===== config.mk =====
export PLATFORM = asap7
export DESIGN_NAME = mult_pipe_nxn
export DESIGN_NICKNAME = d
export VERILOG_FILES = /design/src/rtl/mult_pipe_nxn.sv
export SDC_FILE = /design/constraint.sdc
export NUM_CORES = 1
export LEC_CHECK = 0
export BUFFER_PORTS_ARGS = -buffer_cell BUFx3_ASAP7_75t_R
export CORE_UTILIZATION = 60
export CORNER = TC
export DETAILED_ROUTE_END_ITERATION = 6
export HOLD_SLACK_MARGIN = 2.0
export PLACE_DENSITY = 0.8
export SYNTH_ARGS = -nofsm -noshare
export SYNTH_HDL_FRONTEND = slang
export SYNTH_SLANG_ARGS = --single-unit

===== constraint.sdc =====
# times in ps, capacitances in fF
create_clock -name clk -period 380 [get_ports clk]
set_input_delay 38 -clock clk [delete_from_list [all_inputs] [get_ports clk]]
set_output_delay 38 -clock clk [all_outputs]
set_load 5 [all_outputs]

===== src/rtl/mult_pipe_nxn.sv =====
// rtl/mult_pipe_nxn.sv - pipelined NxN multiplier with per-operand signedness
// Sign-magnitude datapath: magnitudes, partial products, registered adder tree, sign apply.
module mult_pipe_nxn #(
  parameter int WIDTH = 8
) (
  input  logic               clk,
  input  logic               rst_n,
  input  logic               in_valid,
  output logic               in_ready,
  input  logic [WIDTH-1:0]   n1,
  input  logic [WIDTH-1:0]   n2,
  input  logic               a_signed,
  input  logic               b_signed,
  output logic               out_valid,
  input  logic               out_ready,
  output logic [2*WIDTH-1:0] result,
  output logic               result_zero
);

  localparam int L   = $clog2(WIDTH);
  localparam int LAT = L + 3;
  localparam int PW  = 2 * WIDTH;

  logic             adv;
  logic [LAT-1:0]   vld;
  logic [LAT-2:0]   sgn;
  logic [LAT-2:0]   zro;
  logic [WIDTH-1:0] mag_a;
  logic [WIDTH-1:0] mag_b;
  logic [PW-1:0]    root;
  logic [PW-1:0]    res_q;
  logic             zero_q;
  logic             neg_a;
  logic             neg_b;
  logic             op_zero;

  assign adv         = out_ready | ~vld[LAT-1];
  assign in_ready    = adv;
  assign out_valid   = vld[LAT-1];
  assign result      = res_q;
  assign result_zero = zero_q;

  assign neg_a   = a_signed & n1[WIDTH-1];
  assign neg_b   = b_signed & n2[WIDTH-1];
  assign op_zero = (n1 == '0) | (n2 == '0);

  always_ff @(posedge clk or negedge rst_n) begin
    if (!rst_n) begin
      vld <= '0;
    end else if (adv) begin
      vld <= {vld[LAT-2:0], in_valid};
    end
  end

  // Sign and zero ride a shift line parallel to the data so each stays with its operands.
  always_ff @(posedge clk) begin
    if (adv) begin
      mag_a <= neg_a ? -n1 : n1;
      mag_b <= neg_b ? -n2 : n2;
      sgn   <= {sgn[LAT-3:0], (neg_a ^ neg_b) & ~op_zero};
      zro   <= {zro[LAT-3:0], op_zero};
    end
  end

  for (genvar i = 0; i < WIDTH; i++) begin : g_pp
    logic [PW-1:0] q;
    always_ff @(posedge clk) begin
      if (adv) q <= {{WIDTH{1'b0}}, mag_a & {WIDTH{mag_b[i]}}} << i;
    end
  end

  for (genvar j = 1; j <= L; j++) begin : g_lvl
    for (genvar i = 0; i < (WIDTH >> j); i++) begin : g_node
      logic [PW-1:0] q;
      if (j == 1) begin : g_first
        always_ff @(posedge clk) begin
          if (adv) q <= g_pp[2*i].q + g_pp[2*i+1].q;
        end
      end else begin : g_next
        always_ff @(posedge clk) begin
          if (adv) q <= g_lvl[j-1].g_node[2*i].q + g_lvl[j-1].g_node[2*i+1].q;
        end
      end
    end
  end

  assign root = g_lvl[L].g_node[0].q;

  // Output register is reset and zeroed for empty slots so idle outputs read 0.
  always_ff @(posedge clk or negedge rst_n) begin
    if (!rst_n) begin
      res_q  <= '0;
      zero_q <= 1'b0;
    end else if (adv) begin
      if (vld[LAT-2] && !zro[LAT-2]) res_q <= sgn[LAT-2] ? -root : root;
      else                           res_q <= '0;
      zero_q <= vld[LAT-2] & zro[LAT-2];
    end
  end

endmodule


# After elaboration in Yosys (flattened, before gate mapping)
# Index checks and enable logic that the tools add are counted.
# totals
register_bits	225
input_bits	22
out_inout_bits	19
word_cells	57
# classes
n_addsub	10
n_mux	4
bitwise_logic	17
n_reduce_logical	4
# op_table
operator	count
$and A8 B8 Y8	8
$add A16 B16 Y16	3
$mux W16	2
$add A14 B15 Y16	1
$logic_not A8 Y1	2
$mux W8	2
$neg A16 Y16	1
$neg A8 Y8	2
$add A12 B13 Y14	1
$add A10 B11 Y12	1
$add A8 B9 Y10	1
$and A1 B1 Y1	4
$not A1 Y1	2
$or A1 B1 Y1	2
$logic_and A1 B1 Y1	1
$logic_not A1 Y1	1
$xor A1 B1 Y1	1

# Logic depth before layout (Yosys ltp)
# depth
depth_word	4
depth_mapped	10
ltp_nobuf	10

# Worst setup path before layout
# Ideal clock, no wire load.
# synth_path
kind	register -> register
from	reg g_pp[3].q[3]
to	reg g_lvl[1].g_node[1].q[11]
setup_time_ps	21.6
arrival_time_ps	320.6
required_ps	358.4
slack_ps	37.8
path_stages_with_launch	11
n_path_buf	0
cell_sequence	DFFHQNx1 -> NOR2x1 -> FAx1 -> MAJx2 -> MAJx2 -> MAJx2 -> MAJx2 -> FAx1 -> INVx1 -> OR3x1 -> OAI21x1
# synth_between
elab_chain_len	1
# synth_rtl
element	line_no	text
start: declaration	66	logic [PW-1:0] q;
start signal: assignment	68	if (adv) q <= {{WIDTH{1'b0}}, mag_a & {WIDTH{mag_b[i]}}} << i;
$add A10 B11 Y12	77	if (adv) q <= g_pp[2*i].q + g_pp[2*i+1].q;
end signal: assignment	77	
end: declaration	74	logic [PW-1:0] q;
# No other way between the ends.
# A chain may end at the register's enable or synchronous reset.

# Worst setup path after layout
# layout_path
from	reg vld[5]
to	out in_ready
# layout_between
elab_chain_len	2
# layout_rtl
element	line_no	text
start: declaration	25	logic [LAT-1:0] vld;
start signal: assignment	51	vld <= {vld[LAT-2:0], in_valid};
$not A1 Y1	37	assign adv = out_ready | ~vld[LAT-1];
$or A1 B1 Y1	37	
end: declaration	9	output logic in_ready,
# No other way between the ends.

==> out/metrics.cfg <==
[outcome]
status = complete, no violations

[logic_synthesis]
synth_warnings = 1
synth_area_um2 = 151
netlist.area_leader.share_pct = 33.1
synthTopCellsByCount = DFFHQNx1, OR3x1, OAI21x1
yosysMostFrequentCell = DFFHQNx1
avgSynthCellArea_um2 = 0.142
synth_seq_cells = 194
ys.flop_type = DFFHQNx1
yosysUniqueCellTypes = 48
yosysTopAreaCell = DFFHQNx1
synth_area_leaders = DFFHQNx1, OAI21x1, DFFASRHQNx1, OR3x1, XNOR2x2
async_reset_ff_share_pct = 11.9
yosysSeqAreaShare_pct = 38.9
syn_inst = 1060

[min_path]
min_path_type = input port to asynchronous set/reset pin

[die]
die_x_um = 17.9
die_h_um = 17.9
io_pins = 41
rows = 58
core-area_um2 = 248
dieArea_um2 = 319
initial_utilization_pct = 60.8

[sta]
post-route-period-util_pct = 96.2
rsz0062_at_grt = false
clock.fmax_ghz = 2.74
worstMarginPinSlew_ps = 281
fin_skew_ps = 10.8
maxSlewViolCount = 0
finalCriticalPeriod_ps = 366
slew_headroom_pct = 12.2
hold_ws_ps = 5.26
hold_violations = 0
fin_setup_tns_ps = 0
final-setup-viol-count = 0

[route]
postRouteAntennaNets = 0
viasPerCell = 7.19
wl_per_cell_um = 1.83
wirelength_um = 2270
route.detailed.drc = 0
drt_pass1_iterations = 4
wl_m4_um = 130
num_vias = 8916
m2Wirelength_um = 939
drt_iter0_drc = 201
wl_m3_um = 1180

[clock_tree]
cts.path.max_buffers = 2
clk_latency_ps = 89
cts_tree = built
cts.sinks = 194
cts_buffers = 17
clock_tree.htree_level_count = 4
path_clk_slew_ps = 19
cts.repair.resized = 0
root_buffer = BUFx4

[global_routing]
grt.overflow.total = 0
grt_pass1_vias = 8290
grt_max_degree = 180
grt_first_pass_wirelength_um = 3880
grt_usage_pct = 8.94

[critical_path]
crit-reg2reg-capture = g_lvl[1].g_node[1].q[11]$_DFFE_PP_
reg2reg_depth = 10
end_kind = primary output
critPathKind = flop to primary output
cp_data_required_time_ps = 342
arrival_ps = 328
crit_fanout = 41
timing.rr.start = g_pp[2].q[4]$_DFFE_PP_
reg2reg_setup_slack_ps = 26
startpoint_type = flop

[job]
drv_cap = 0

[power_and_ir_drop]
power.total_mw = 3.35
p_leak_nw = 134
powerDensity_mw_per_mm2 = 20500
ir_drop_mv = 8.01

[placement]
gp_congestion = 0.541
place_hpwl_um = 1620
portBuffers = 40

[finish]
drive_gt1_share_pct = 36.0
utilization_pct = 65.9
antenna_cells = 0
area_delta_synth_final_pct = 8.28
fin_nets = 1146

-- kinds of logic (layout without fill, tap and decap cells) --
| kind of cell | count (synthesis) | in the layout | share of synthesized area [%] |
|---|---|---|---|
| AOI/OAI and AO/OA | 279 | 279 | 22.3 |
| xor gates and xnor gates | 95 | 95 | 10.1 |
| adders and majority gates | 46 | 46 | 4.63 |
| buffers and inverters | 142 | 184 | 5.70 |
| DFF | 194 | 194 | 38.9 |
| other | 1 | 23 | 0.0290 |
| and+or+nand+nor | 303 | 303 | 18.4 |
-- layout by cell type, fill, tap and decap left out, drive strengths merged, types with 6 or more instances in the layout --
cell,Yosys,layout
DFFASRHQN,23,23
TIEHI,1,23
INV,66,76
OAI22,17,17
OA31,7,7
MAJ,33,33
OA22,6,6
OR3,93,93
OA21,46,46
AO21,45,45
OA211,13,13
AND3,21,21
AND2,48,48
BUF,76,106
DFFHQN,171,171
FA,13,13
OR2,20,20
OR4,6,6
XNOR2,48,48
NAND2,54,54
AOI21,33,33
NOR2,45,45
XOR2,47,47
OAI21,86,86
-- cell type report --
cell class	instances	area [um2]
clock inverters	12	1.79
multi-input cells	723	83.5
inverters	66	2.93
flip-flops and latches	194	58.6
well taps	116	3.38
clock buffers	20	3.99
tie cells	23	1.01
repair buffers	86	8.00
fillers	1206	84.5
-- repair_timing --
item | 4_1_cts | 5_1_grt
hold buffers | 30 | 1
setup buffers | 0 | 0
endpoints found under the hold margin | 44 | 1
-- per-layer routing --
| metal | share of wire, % | up-vias | track usage (%) |
|---|---|---|---|
| M4 | 5.7 | 39 | 2.12 |
| M2 | 41 | 4927 | 21.1 |
| M3 | 52 | 292 | 18.5 |
| M1 | - | 3658 | - |
| M6 | 0 | 0 | 0 |
| M5 | 1.2 | 0 | 1.80 |
| M7 | 0 | - | 0 |
-- power breakdown --
part,switching (mW),internal [mW]
clock,0.243,0.240
sequential,0.336,1.02
combinational,0.658,0.848
total,1.24,2.11
-- registers in the layout, summed over array words and instances, names as in the netlist --
register,count
mag_a,8
zro,5
mag_b,8
vld,6
result_zero,1
result,16
sgn,5
g_lvl.g_node.q,81
g_pp.q,64
-- how the worst max path moves through the flow --
stage / from / end / cells past startpoint / slack (ps)
after global placement: g_pp[4].q[5]$_DFFE_PP_ / g_lvl[1].g_node[2].q[12]$_DFFE_PP_ / 10 / 37
after global routing: vld[5]$_DFFE_PN0P_ / in_ready / 4 / 0.08
after floorplan: g_pp[3].q[3]$_DFFE_PP_ / g_lvl[1].g_node[1].q[11]$_DFFE_PP_ / 10 / 38
after detailed placement: g_pp[0].q[1]$_DFFE_PP_ / g_lvl[1].g_node[0].q[9]$_DFFE_PP_ / 10 / 31
after CTS: vld[5]$_DFFE_PN0P_ / in_ready / 4 / 14
final: vld[5]$_DFFE_PN0P_ / in_ready / 4 / 14
-- critical path, cell delays in order, from the launching register on --
cell and delay (ps):
DFFASRHQNx1 70, NOR2x2 26, INVx4 48, BUFx3 56, BUFx3 34
-- per-stage QoR --
step / area, um2 / setup slack (ps) / std cells
finish: 163 / 14.4 / 1240
global route: 163 / 0.0816 / 1240
CTS: 163 / 13.8 / 1239
detailed placement: 155 / 31.0 / 1177
global placement: 155 / 36.7 / 1177
floorplan: 152 / 37.8 / 1082
Power figures use the tool's default switching activity.
